<file path="src/rtl/add_serial_arb.sv">
// Round-robin front end that time-shares one bit-serial 8-bit adder among four requesters.
// Each operation takes ADD_LAT+4 cycles: grant, launch pulse, wait, response, release pulse.
module add_serial_arb #(
   parameter int NREQ    = 4,
   parameter int ADD_LAT = 11,
   parameter int CNT_W   = 16
) (
   input  logic             clk,
   input  logic             rst_n,
   input  logic [3:0]       req,
   input  logic [31:0]      a_in,
   input  logic [31:0]      b_in,
   output logic [3:0]       gnt,
   output logic             resp_valid,
   output logic [1:0]       resp_id,
   output logic [7:0]       resp_sum,
   output logic             busy,
   output logic [CNT_W-1:0] ops_done,
   output logic             add_en,
   output logic [7:0]       add_a,
   output logic [7:0]       add_b,
   input  logic [7:0]       add_out
);

   typedef enum logic [2:0] {
      S_IDLE,
      S_LAUNCH,
      S_WAIT,
      S_RESP,
      S_RELEASE
   } state_t;

   localparam logic [7:0] WAIT_LAST = 8'(ADD_LAT - 1);

   state_t           state_q;
   logic [1:0]       ptr_q;
   logic [1:0]       id_q;
   logic [7:0]       wait_cnt_q;
   logic [7:0]       add_a_q;
   logic [7:0]       add_b_q;
   logic             resp_valid_q;
   logic [1:0]       resp_id_q;
   logic [7:0]       resp_sum_q;
   logic [CNT_W-1:0] ops_done_q;
   logic [CNT_W-1:0] ops_done_d;

   logic             sel_found;
   logic [1:0]       sel_idx;
   logic [1:0]       cand;

   // Scan starting at the round-robin pointer; first set request wins.
   always_comb begin
      sel_found = 1'b0;
      sel_idx   = ptr_q;
      cand      = 2'd0;
      for (int k = 0; k < NREQ; k++) begin
         cand = ptr_q + 2'(k);
         if (!sel_found && req[cand]) begin
            sel_found = 1'b1;
            sel_idx   = cand;
         end
      end
   end

   assign ops_done_d = ops_done_q + CNT_W'(1);

   always_ff @(posedge clk) begin
      if (!rst_n) begin
         state_q      <= S_IDLE;
         ptr_q        <= 2'd0;
         id_q         <= 2'd0;
         wait_cnt_q   <= 8'd0;
         add_a_q      <= 8'd0;
         add_b_q      <= 8'd0;
         resp_valid_q <= 1'b0;
         resp_id_q    <= 2'd0;
         resp_sum_q   <= 8'd0;
         ops_done_q   <= '0;
      end else begin
         resp_valid_q <= 1'b0;
         case (state_q)
            S_IDLE: begin
               if (sel_found) begin
                  add_a_q <= a_in[{sel_idx, 3'b000} +: 8];
                  add_b_q <= b_in[{sel_idx, 3'b000} +: 8];
                  id_q    <= sel_idx;
                  ptr_q   <= sel_idx + 2'd1;
                  state_q <= S_LAUNCH;
               end
            end
            S_LAUNCH: begin
               wait_cnt_q <= 8'd0;
               state_q    <= S_WAIT;
            end
            S_WAIT: begin
               wait_cnt_q <= wait_cnt_q + 8'd1;
               if (wait_cnt_q == WAIT_LAST) begin
                  resp_sum_q   <= add_out;
                  resp_id_q    <= id_q;
                  resp_valid_q <= 1'b1;
                  state_q      <= S_RESP;
               end
            end
            S_RESP: begin
               ops_done_q <= ops_done_d;
               state_q    <= S_RELEASE;
            end
            S_RELEASE: state_q <= S_IDLE;
            default:   state_q <= S_IDLE;
         endcase
      end
   end

   // Launch and release are never adjacent, so add_en cannot pulse twice in a row.
   assign gnt        = (state_q == S_IDLE && sel_found) ? (4'b0001 << sel_idx) : 4'b0000;
   assign busy       = (state_q != S_IDLE);
   assign add_en     = (state_q == S_LAUNCH) || (state_q == S_RELEASE);
   assign add_a      = add_a_q;
   assign add_b      = add_b_q;
   assign resp_valid = resp_valid_q;
   assign resp_id    = resp_id_q;
   assign resp_sum   = resp_sum_q;
   assign ops_done   = ops_done_q;

endmodule

</file>
<file path="config.mk">
export PLATFORM = ihp-sg13g2
export DESIGN_NAME = add_serial_arb
export DESIGN_NICKNAME = d
export VERILOG_FILES = /design/src/rtl/add_serial_arb.sv
export SDC_FILE = /design/constraint.sdc
export NUM_CORES = 1
export LEC_CHECK = 0
export BUFFER_PORTS_ARGS = -buffer_cell sg13g2_buf_2
export CORE_MARGIN = 20
export CORE_UTILIZATION = 30
export CTS_BUF_LIST = sg13g2_buf_16
export DETAILED_ROUTE_END_ITERATION = 16
export SLEW_MARGIN = 20
export SYNTH_ARGS = -nofsm -noshare
export SYNTH_HDL_FRONTEND = slang
export SYNTH_SLANG_ARGS = --single-unit
</file>
<file path="constraint.sdc">
create_clock -name clk -period 1.7 [get_ports clk]
set_clock_uncertainty 0.1 [all_clocks]
set_input_delay 0.17 -clock clk [delete_from_list [all_inputs] [get_ports clk]]
set_output_delay 0.17 -clock clk [all_outputs]
set_load 0.005 [all_outputs]
</file>
Yosys cells after proc, flatten, opt, wreduce, memory -nomap -nowiden
Index checks and enable logic that the tools add are counted.

Add/subtract/negate cells: 6. Order comparisons: 4. Equal/unequal tests: 7. Shifts and indexed selects: 3. Mux-type cells: 21. Reduce and logical (&&, ||, !) cells: 15.

Operators with widths (count): $shiftx 32x6->8 (2); $add 16x1->16 const B (1); $pmux 8 s2 (1); $lt 2x3->1 const B (4); $pmux 3 s4 (1); $mux 1 (9); $add 8x1->8 const B (1); $bmux 1 s2 (4); $eq 8x4->1 const B (1); $reduce_and 2->1 (4); $eq 3x2->1 const B (2); $mux 2 (3); $mux 3 (2); $add 2x1->2 const B (2); $add 2x2->2 const B (2); $logic_and 1x1->1 (4); $mux 4 (1); $ne 2x2->1 const B (2); $shl 1x2->4 const A (1); $eq 3x1->1 const B (1); $eq 3x3->1 const B (1); $logic_not 1->1 (3); $logic_not 3->1 (1); $reduce_bool 3->1 (1); other kinds (2) (2).

Bits in registers: 58. Input port bits: 78. Output and inout port bits: 49. Word-level logic and storage cells: 66.

Longest topological paths before layout
Gate-level depths: netlist of run 1.

Word-level depth: 14. Depth in mapped cells: 9. Gate-level depth less buffers: 5.

Worst setup path after synthesis of run 1
OpenSTA, ideal clock, no wires.

Path type: reg-to-reg. Start point: register state_q[1]. End point: register ops_done_q[15], in the netlist ops_done[15]. Setup time: 0.124 ns. Data arrival time: 0.992 ns. Data required time: 1.476 ns. Setup slack: 0.484 ns. Stages on the path, launching flop included: 8. Buffers on the path: 2. Path through: dfrbpq_1 buf_8 nand3b_1 buf_4 or4_1 nor4_1 xnor2_1 nor2_1.

Word-level cells in the longest chain between the ends: 1.

Ends and longest elaborated chain: start, declared (RTL line 35) `state_t state_q;`; start signal, assigned (RTL line 69) `state_q <= S_IDLE;`; start signal, assigned (RTL line 88) `state_q <= S_LAUNCH;`; start signal, assigned (RTL line 93) `state_q <= S_WAIT;`; $eq 3x2->1 (RTL line 81) `case (state_q)`; end signal, assigned (RTL line 105) `ops_done_q <= ops_done_d;`; end, declared (RTL line 44) `logic [CNT_W-1:0] ops_done_q;`.

No other way between the ends. A chain may end at the register's enable or synchronous reset.

Final worst setup path of run 1
Start point: register state_q[2]. End point: output gnt[2].

Word-level cells in the longest chain between the ends: 3.

Ends and longest elaborated chain: $logic_not 3->1 (RTL line 115) `assign gnt = (state_q == S_IDLE && sel_found) ? (4'b0001 << sel_idx) : 4'b0000;`; $logic_and 1x1->1 (RTL line 115); $mux 4 (RTL line 115); end, declared (RTL line 13) `output logic [3:0] gnt,`.

No other way between the ends.

==> results of run 1 <==
==> registers in the layout (all words and copies together), names as in the netlist <==
name and flops:
add_a 8, add_b 8, id_q 2, ops_done 16, ptr_q 2, resp_id 2, resp_sum 8, resp_valid 1
state_q 3, wait_cnt_q 8
==> Yosys cell counts <==
| cell | instances |
|---|---|
| nand4_1 | 38 |
| dfrbpq_1 | 58 |
| a221oi_1 | 32 |
| and3_1 | 1 |
| a21o_1 | 33 |
| nor3_2 | 2 |
| nand2b_1 | 38 |
| nand3b_1 | 3 |
| o21ai_1 | 11 |
| nor2_2 | 2 |
| and4_1 | 1 |
| xor2_1 | 8 |
| a22oi_1 | 1 |
| nand3_1 | 44 |
| tiehi | 1 |
| mux2_1 | 11 |
| nor2_1 | 26 |
| buf_2 | 22 |
| nor2b_1 | 4 |
| buf_8 | 2 |
| nand2_1 | 12 |
| inv_1 | 10 |
| a21oi_1 | 42 |
| buf_4 | 8 |
| nor4_2 | 2 |
| nor3_1 | 9 |
| nor4_1 | 3 |
| or2_1 | 5 |
| or3_1 | 2 |
| and2_1 | 78 |
| buf_1 | 28 |
| or4_1 | 1 |
| xnor2_1 | 11 |
==> layout make-up <==
cell class / instances / area, µm² / share of cell area
sequential: 58 / 2840 / 0.276
clock inverter: 6 / 32.7 / 0.00317
timing repair buffer: 209 / 1760 / 0.171
clock buffer: 17 / 771 / 0.0749
inverter: 10 / 54.4 / 0.00529
tie: 58 / 421 / 0.0409
multi-input combinational: 420 / 4410 / 0.428
==> power groups by stage <==
stage | Combinational [W] | Sequential, W | Clock [W]
global placement | 0.00107 | 0.00212 | 0
global route | 0.00121 | 0.00212 | 0.00207
CTS | 0.00108 | 0.00211 | 0.00202
floorplan | 0.000732 | 0.00209 | 0
detailed placement | 0.00107 | 0.00212 | 0
finish | 0.00108 | 0.00210 | 0.00198
==> per-layer routing <==
metal | track usage | wire [µm]
Metal5 | 0 | 0
Metal3 | 0.104 | 8770
Metal2 | 0.167 | 11000
Metal4 | 0.00204 | 666
==> cells in the final DEF, fill, tap and decap left out <==
master / count
or3_1: 2
inv_1: 16
or2_1: 5
a21oi_1: 42
mux2_1: 11
nor2_2: 2
xnor2_1: 11
and3_1: 1
and2_1: 78
buf_1: 76
nand4_1: 38
nor4_1: 3
nand2_1: 12
nand3b_1: 3
or4_1: 1
nor4_2: 2
nor3_1: 7
xor2_1: 8
buf_2: 132
dfrbpq_1: 58
a22oi_1: 1
a21o_1: 33
nor3_2: 4
nor2_1: 26
o21ai_1: 11
buf_4: 1
a221oi_1: 32
buf_16: 17
tiehi: 58
and4_1: 1
nand3_1: 44
nor2b_1: 4
nand2b_1: 38
==> critical path, stage by stage (launching register included) <==
cell and delay [ns]:
dfrbpq_1 0.21, or3_1 0.23, or2_1 0.20, buf_1 0.15, nor3_1 0.13, buf_2 0.12
==> kinds of logic after synthesis <==
kind of cell / Yosys count / share of synthesized area
AOI/OAI and AO/OA: 119 / 0.175
xor gates and xnor gates: 19 / 0.0351
buffers and inverters: 70 / 0.0789
DFF: 58 / 0.361
muxes: 11 / 0.0254
other: 1 / 0.000923
and+or+nand+nor: 271 / 0.323
==> what timing repair did <==
item,CTS,global route
setup buffers,1,3
endpoints found under the setup margin,2,2
resized for setup,0,2
pin swaps,2,1
==> final timing paths <==
| path | from | to | slack [ns] | depth (start not counted) |
|---|---|---|---|---|
| max | state_q[2] | gnt[2] | 0.17 | 5 |
| min | add_out[7] | resp_sum[7] | 0.13 | 3 |
| max reg2reg | state_q[2] | add_a[3] | 0.24 | 6 |
| min reg2reg | wait_cnt_q[3] | wait_cnt_q[3] | 0.18 | 1 |
==> stage by stage <==
stage	total power [W]	worst slack, ns	instance area [µm²]	cells
after floorplan	0.00282	0.484	8270	606
after global placement	0.00318	0.215	9430	750
after detailed placement	0.00319	0.166	9430	751
after CTS	0.00521	0.0500	10300	775
after global routing	0.00540	0.0132	10300	778
final	0.00517	0.171	10300	778
==> results.json, run 1 <==
{
  "grt_pass1_vias": 4525,
  "dr.first_iter.drc_count": 217,
  "slew_viol_final": 0,
  "pwr-share-clk": 0.384,
  "pin_count": 127,
  "rsz0062_at_grt": "false",
  "synthDistinctLibCells": 33,
  "dieArea_mm2": 0.0407,
  "worstPathArrival_ns": 1.26,
  "violations": "max-fanout violations",
  "p_leak_nw": 1010,
  "drc": 0,
  "power_density_mw_per_mm2": 502,
  "routed_via_density": 5.65,
  "tns_ns": 0,
  "area_growth_pct": 30.9,
  "fin_util": 0.402,
  "clkSinkCount": 58,
  "clk_path_buf_depth": 2,
  "fin_crit_sh": 0.899,
  "synth.area.top_cells": "dfrbpq_1 36%, and2_1 9.0%, a221oi_1 5.9%",
  "tritoncts": "built",
  "start_util": 0.307,
  "num_tap_cells": 0,
  "switching_share": 0.231,
  "intPower_w": 0.00397,
  "min_path_type": "input pin to flop",
  "crit_path_end_kind": "output port",
  "fmax_mhz": 654,
  "postSynthCellCount": 549,
  "htree_levels": 4,
  "drv_fanout": 1,
  "ant_nets": 0,
  "cts-root-buf": "buf_16",
  "place_congestion": 0.551,
  "dp_hpwl_mm": 16.9,
  "grt_pass1_wl_mm": 30.9,
  "hold_buffers": 0,
  "port_buffers": 126,
  "die_height_um": 202,
  "crit_required_ns": 1.43,
  "fill_cells": 1664,
  "firstDrtPassIters": 4,
  "worst_pin_slew_ns": 0.341,
  "critical_path_class": "flop to output port",
  "cp-start-kind": "flop",
  "avgSynthCellArea_um2": 14.3,
  "antenna_found_initial": 0,
  "yosysTopAreaCell": "dfrbpq_1",
  "grt_use_total": 0.0664,
  "synth_top_area_frac": 0.361,
  "p_switching_w": 0.00120,
  "setup_viol": 0,
  "n_antenna_cell": 0,
  "nets": 852,
  "ys_seq_area_frac": 0.361,
  "ys_seq_elements": 58,
  "p_seq_frac": 0.407,
  "fin_crit_ns": 1.53,
  "fp.dieW_um": 202,
  "vias": 4394,
  "clock_latency_ns": 0.22,
  "timing.max_cap.violations": 0,
  "critPathMaxFanout": 6,
  "grt_overflow": 0,
  "clkTransAtPathRegs_ns": 0.02,
  "grt_max_degree": 17,
  "design.core.area_mm2": 0.0256,
  "outcome": "finished with violations",
  "ys_warn_count": 1,
  "vdd_drop_max_uv": 6440,
  "hold_viol": 0,
  "pwr-share-comb": 0.210,
  "wl_per_cell_um": 26.3,
  "numCtsBuffers": 17,
  "hold_ws_ns": 0.126,
  "synth.cell_area_mm2": 0.00786,
  "max-slew-margin-rel": 0.864,
  "num_rows": 42,
  "drive_above_1_share": 0.203,
  "routed_wl_mm": 20.4
}
Note: power is estimated with default switching activity, not from simulation.
==> run 2, diff against run 1 <==
clock period = 1.72 ns   (was 1.7 ns; I/O delays follow)
==> results.json, run 2 (same netlist as run 1, synthesis figures left out) <==
{
  "dpl_cell_area_mm2": 0.00940,
  "die_height_um": 202,
  "drive_above_1_share": 0.202,
  "dieArea_mm2": 0.0407,
  "clk_path_buf_depth": 2,
  "clkTransAtPathRegs_ns": 0.02,
  "grt_use_total": 0.0663,
  "violations": "max-fanout violations",
  "clkSinkCount": 58,
  "grt_pass1_vias": 4579,
  "hold_viol": 0,
  "slew_viol_final": 0,
  "outcome": "finished with violations",
  "final_common_cell": "buf_2",
  "worst_pin_slew_ns": 0.320,
  "tns_ns": 0,
  "timing.max_cap.violations": 0,
  "cp-start-kind": "flop",
  "dr.first_iter.drc_count": 262,
  "fmax_mhz": 625,
  "hold_start": "add_out[0]",
  "grt_max_degree": 17,
  "routed_via_density": 5.74,
  "nets": 845,
  "num_tap_cells": 0,
  "critical_path_class": "flop to output port",
  "grt_util_metal3": 0.105,
  "power_density_mw_per_mm2": 499,
  "reg2reg_from": "ptr_q[0]",
  "n_antenna_cell": 0,
  "dp_hpwl_mm": 16.7,
  "routed_wl_mm": 20.3,
  "worstReg2RegEnd": "add_a[6]",
  "pin_count": 127,
  "critPathMaxFanout": 8,
  "mostFrequentLayoutCells": "131 x buf_2, 78 x and2_1, 70 x buf_1, 58 x dfrbpq_1, 58 x tiehi",
  "drv_fanout": 1,
  "min_path_type": "input pin to flop",
  "fin_crit_sh": 0.930,
  "hold_buffers": 0,
  "firstDrtPassIters": 4,
  "num_rows": 42,
  "clock_latency_ns": 0.21,
  "crit_path_top_delay_cell": "a21o_1",
  "htree_levels": 4,
  "fp.dieW_um": 202,
  "ff2ff_path_depth": 7,
  "p_leak_nw": 1010,
  "largest_reg_flops": 16,
  "worstPathCellList": "nand2b_1 > a21o_1 > nand3_1 > buf_4 > nor3_1 > buf_2",
  "place_congestion": 0.548,
  "r2r_slack_ns": 0.21,
  "fin_crit_ns": 1.60,
  "grt.busiest_layer": "Metal2",
  "holdPathEnd": "resp_sum[0]",
  "drc": 0,
  "max_stage_delay_ns": 0.23,
  "port_buffers": 126,
  "tritoncts": "built",
  "rsz0062_at_grt": "false",
  "grt.metal2_usage": 0.165,
  "vdd_drop_max_uv": 8360,
  "grt_pass1_wl_mm": 31.0,
  "cts-root-buf": "buf_16",
  "worstPathArrival_ns": 1.33,
  "vias": 4428,
  "ant_nets": 0,
  "fin_util": 0.400,
  "crit_path_end_kind": "output port",
  "start_util": 0.307,
  "hold_depth": 3,
  "wl_per_cell_um": 26.3,
  "area_growth_pct": 30.1,
  "antenna_found_initial": 0,
  "design_area_mm2": 0.0102,
  "design.core.area_mm2": 0.0256,
  "setup_viol": 0,
  "crit_required_ns": 1.45,
  "use_metal4": 0.00183,
  "max-slew-margin-rel": 0.872,
  "grt_overflow": 0,
  "numCtsBuffers": 17
}
run 2: cell count changes in the layout (fill, tap and decap cells not counted):
cell,before,now
nor3_2,4,3
nor3_1,7,8
buf_1,76,70
buf_2,132,131
run 2: area by class of cell:
class                   count  area [µm²]
fillers                  1688       15400
multi-input cells         420        4400
flip-flops and latches     58        2840
repair buffers            202        1710
clock buffers              17         771
tie cells                  58         421
inverters                  10        54.4
clock inverters             6        32.7
run 2: worst max path at each step:
| stage | start | end |
|---|---|---|
| floorplan | state_q[1] | ops_done[15] |
| global placement | req[1] | add_b[7] |
| detailed placement | req[1] | add_a[7] |
| CTS | ptr_q[0] | gnt[1] |
| global route | ptr_q[0] | gnt[3] |
| finish | ptr_q[0] | gnt[3] |
run 2: critical path: cells and delay by family (launching register included):
kind,cells,cell delay [ns]
AND/OR/NAND/NOR,3,0.43
buffers and inverters,2,0.24
AO/OA/AOI/OAI,1,0.23
flip-flops,1,0.22
run 2: metrics by stage:
step                      instances  hold WS, ns  total power (W)  worst slack [ns]
after global placement          747        0.179          0.00315             0.247
after CTS                       770        0.110          0.00513            0.0463
final                           771        0.130          0.00510             0.120
after global routing            771        0.110          0.00533            0.0144
after floorplan                 606        0.162          0.00279             0.504
after detailed placement        747        0.203          0.00315             0.184
run 2: power by group:
group / total [W] / internal, W / switching, W
Combinational: 0.00107 / 0.000480 / 0.000585
Clock: 0.00196 / 0.00143 / 0.000526
Sequential: 0.00208 / 0.00201 / 0.0000671
run 2: repair_timing:
item | 4_1_cts | 5_1_grt
setup buffers | 0 | 1
gates resized for setup | 0 | 1
endpoints found under the setup margin | 0 | 2
hold endpoints to repair | 0 | 0
run 2: layer usage:
metal   routed length [µm]  up-vias
Metal5                   0        -
Metal4                 555        0
Metal3                8980       93
Metal2               10800     1962
Metal1                   -     2373
==> run 3, diff against run 2 <==
ABC_AREA = 1   (was unset)
CORE_ASPECT_RATIO = 0.75   (was unset)
HOLD_SLACK_MARGIN = 0.03   (was unset)
==> results.json, run 3 <==
{
  "power_density_mw_per_mm2": 841,
  "wl_per_cell_um": 22.5,
  "fmax_mhz": 532,
  "hold_ws_ns": 0.0780,
  "hold_start": "rst_n",
  "avgSynthCellArea_um2": 13.6,
  "die_height_um": 164,
  "grt.busiest_layer": "Metal2",
  "place_congestion": 0.597,
  "dpl_cell_area_mm2": 0.00802,
  "ys_seq_elements": 58,
  "timing.max_cap.violations": 0,
  "final_common_cell": "buf_2",
  "max-slew-margin-rel": 0.921,
  "firstDrtPassIters": 4,
  "holdPathEnd": "resp_sum[7]",
  "n_antenna_cell": 0,
  "synth_top_area_frac": 0.460,
  "critical_path_class": "flop to output port",
  "crit_required_ns": 1.45,
  "routed_wl_mm": 16.2,
  "ys_warn_count": 1,
  "worst_pin_slew_ns": 0.199,
  "synthDistinctLibCells": 26,
  "worstPathCellList": "xnor2_1 > buf_2 > nand2_2 > nand2_2 > nor2b_2 > nand3_1 > buf_1 > nand3_1 > nand2_2 > buf_8 > buf_16 > nor3_2 > buf_2",
  "postSynthCellCount": 455,
  "crit_top_cell": "nand2_2",
  "design_area_mm2": 0.00940,
  "worst-path-buf-inv": 5,
  "fin_crit_ns": 1.88,
  "grt_overflow": 0,
  "grt.metal2_usage": 0.152,
  "ys.flop_type": "dfrbpq_1",
  "min_path_type": "input pin to flop",
  "outcome": "finished with violations",
  "final_cells": 721,
  "fin_util": 0.471,
  "vias": 3606,
  "ant_nets": 0,
  "dr.first_iter.drc_count": 105,
  "rsz0062_at_grt": "true",
  "r2r_slack_ns": -0.13,
  "setup_viol": 20,
  "yosysTopAreaCell": "dfrbpq_1",
  "slew_viol_final": 0,
  "grt_use_total": 0.0651,
  "cp-start-kind": "flop",
  "cp_top_family": "simple AND/OR/NAND/NOR gates",
  "drv_fanout": 1,
  "use_metal4": 0.00435,
  "vdd_drop_max_uv": 9440,
  "clkTransAtPathRegs_ns": 0.02,
  "max_stage_delay_ns": 0.21,
  "ys_seq_area_frac": 0.460,
  "clkSinkCount": 58,
  "grt_pass1_vias": 3786,
  "p_leak_nw": 721,
  "synth.cell_area_mm2": 0.00617,
  "worstPathArrival_ns": 1.61,
  "hold_viol": 0,
  "antenna_found_initial": 0,
  "cts-root-buf": "buf_16",
  "largest_reg_flops": 16,
  "grt_max_degree": 17,
  "violations": "max-fanout violations, negative setup slack",
  "dp_hpwl_mm": 12.9,
  "ff2ff_path_depth": 17,
  "fp.dieW_um": 206,
  "clk_path_buf_depth": 2,
  "setup_ws_ns": -0.158,
  "dieArea_mm2": 0.0338,
  "routed_via_density": 5.00,
  "port_buffers": 126,
  "dp_cells": 667,
  "grt_util_metal3": 0.110,
  "synth_most_common_cell": "nand2_1",
  "reg2reg_from": "ptr_q[0]",
  "htree_levels": 4,
  "area_growth_pct": 52.3,
  "drive_above_1_share": 0.316,
  "crit_path_end_kind": "output port",
  "hold_depth": 3,
  "yosys-top-cells-count": "66 x nand2_1, 59 x nand3_1, 58 x dfrbpq_1",
  "num_tap_cells": 0,
  "pin_count": 127,
  "numCtsBuffers": 17,
  "power.total_w": 0.00790,
  "tritoncts": "built",
  "synth.area.top_cells": "dfrbpq_1 46%, nand3_1 8.7%, nand2_1 7.8%",
  "critPathMaxFanout": 6,
  "fill_cells": 1233,
  "start_util": 0.309,
  "design.core.area_mm2": 0.0200,
  "grt_pass1_wl_mm": 24.3,
  "crit_path_top_delay_cell": "dfrbpq_2",
  "worstReg2RegEnd": "add_a[5]",
  "nets": 795,
  "num_rows": 32,
  "mostFrequentLayoutCells": "140 x buf_2, 59 x nand3_1, 58 x tiehi, 56 x dfrbpq_1, 55 x inv_1",
  "fin_crit_sh": 1.09,
  "clock_latency_ns": 0.21,
  "drc": 0
}
==> run 3: cell count changes after synthesis, moves of 33 or more <==
cell | previous run | this run
nand2b_1 | 38 | 1
nand2_1 | 12 | 66
and2_1 | 78 | 3
a21o_1 | 33 | 0
inv_1 | 10 | 50
nand4_1 | 38 | 5
==> run 3: cells by family (layout without fill, tap and decap cells) <==
logic type | count (synthesis) | count (layout) | share of synthesized area
other | 1 | 58 | 0.00118
and+or+nand+nor | 258 | 258 | 0.356
AOI/OAI and AO/OA | 62 | 62 | 0.0920
buffers and inverters | 72 | 281 | 0.0808
xor gates and xnor gates | 4 | 4 | 0.00941
DFF | 58 | 58 | 0.460
==> run 3: through the flow <==
step | setup TNS (ns) | setup slack [ns]
floorplan | 0 | 0.0635
global placement | -0.460 | -0.0469
detailed placement | -0.886 | -0.0726
CTS | -0.996 | -0.128
global route | -4.28 | -0.264
finish | -1.76 | -0.158
==> run 3: worst max path at each step <==
stage	slack, ns	start	end	cells past startpoint
finish	-0.16	ptr_q[0]	gnt[0]	13
global route	-0.26	ptr_q[0]	add_b[1]	16
CTS	-0.13	ptr_q[0]	gnt[0]	13
detailed placement	-0.07	ptr_q[1]	add_b[3]	14
global placement	-0.05	ptr_q[0]	add_a[6]	14
floorplan	0.06	ptr_q[0]	add_a[4]	12
==> run 3: layout make-up <==
class,count,area (µm²),share of cell area
multi-input cells,324,2950,0.314
clock buffers,17,771,0.0820
tie cells,58,421,0.0448
clock inverters,6,32.7,0.00347
flip-flops and latches,58,2840,0.303
inverters,52,292,0.0311
repair buffers,206,2080,0.222
==> run 3: what timing repair did <==
item,in CTS,in global routing
gates resized for setup,30,29
pin swaps,7,14
setup buffers,19,11
hold buffers,8,0
endpoints found under the setup margin,21,23
endpoints found under the hold margin,8,0
==> run 3: worst min-delay path: stages <==
cell     delay (ns)
buf_2          0.10
o21ai_1        0.05
a21oi_1        0.03
==> run 3: metal layers <==
metal,vias up,share of wire,wire length (µm)
Metal1,1990,-,-
Metal2,1556,0.51,8210
Metal3,60,0.47,7570
Metal4,0,0.028,453
Metal5,-,0,0
==> run 3: report_power, final <==
group	switching, W	internal, W
clock network	0.000521	0.00143
logic	0.00183	0.00189
registers	0.0000906	0.00214
total	0.00245	0.00546
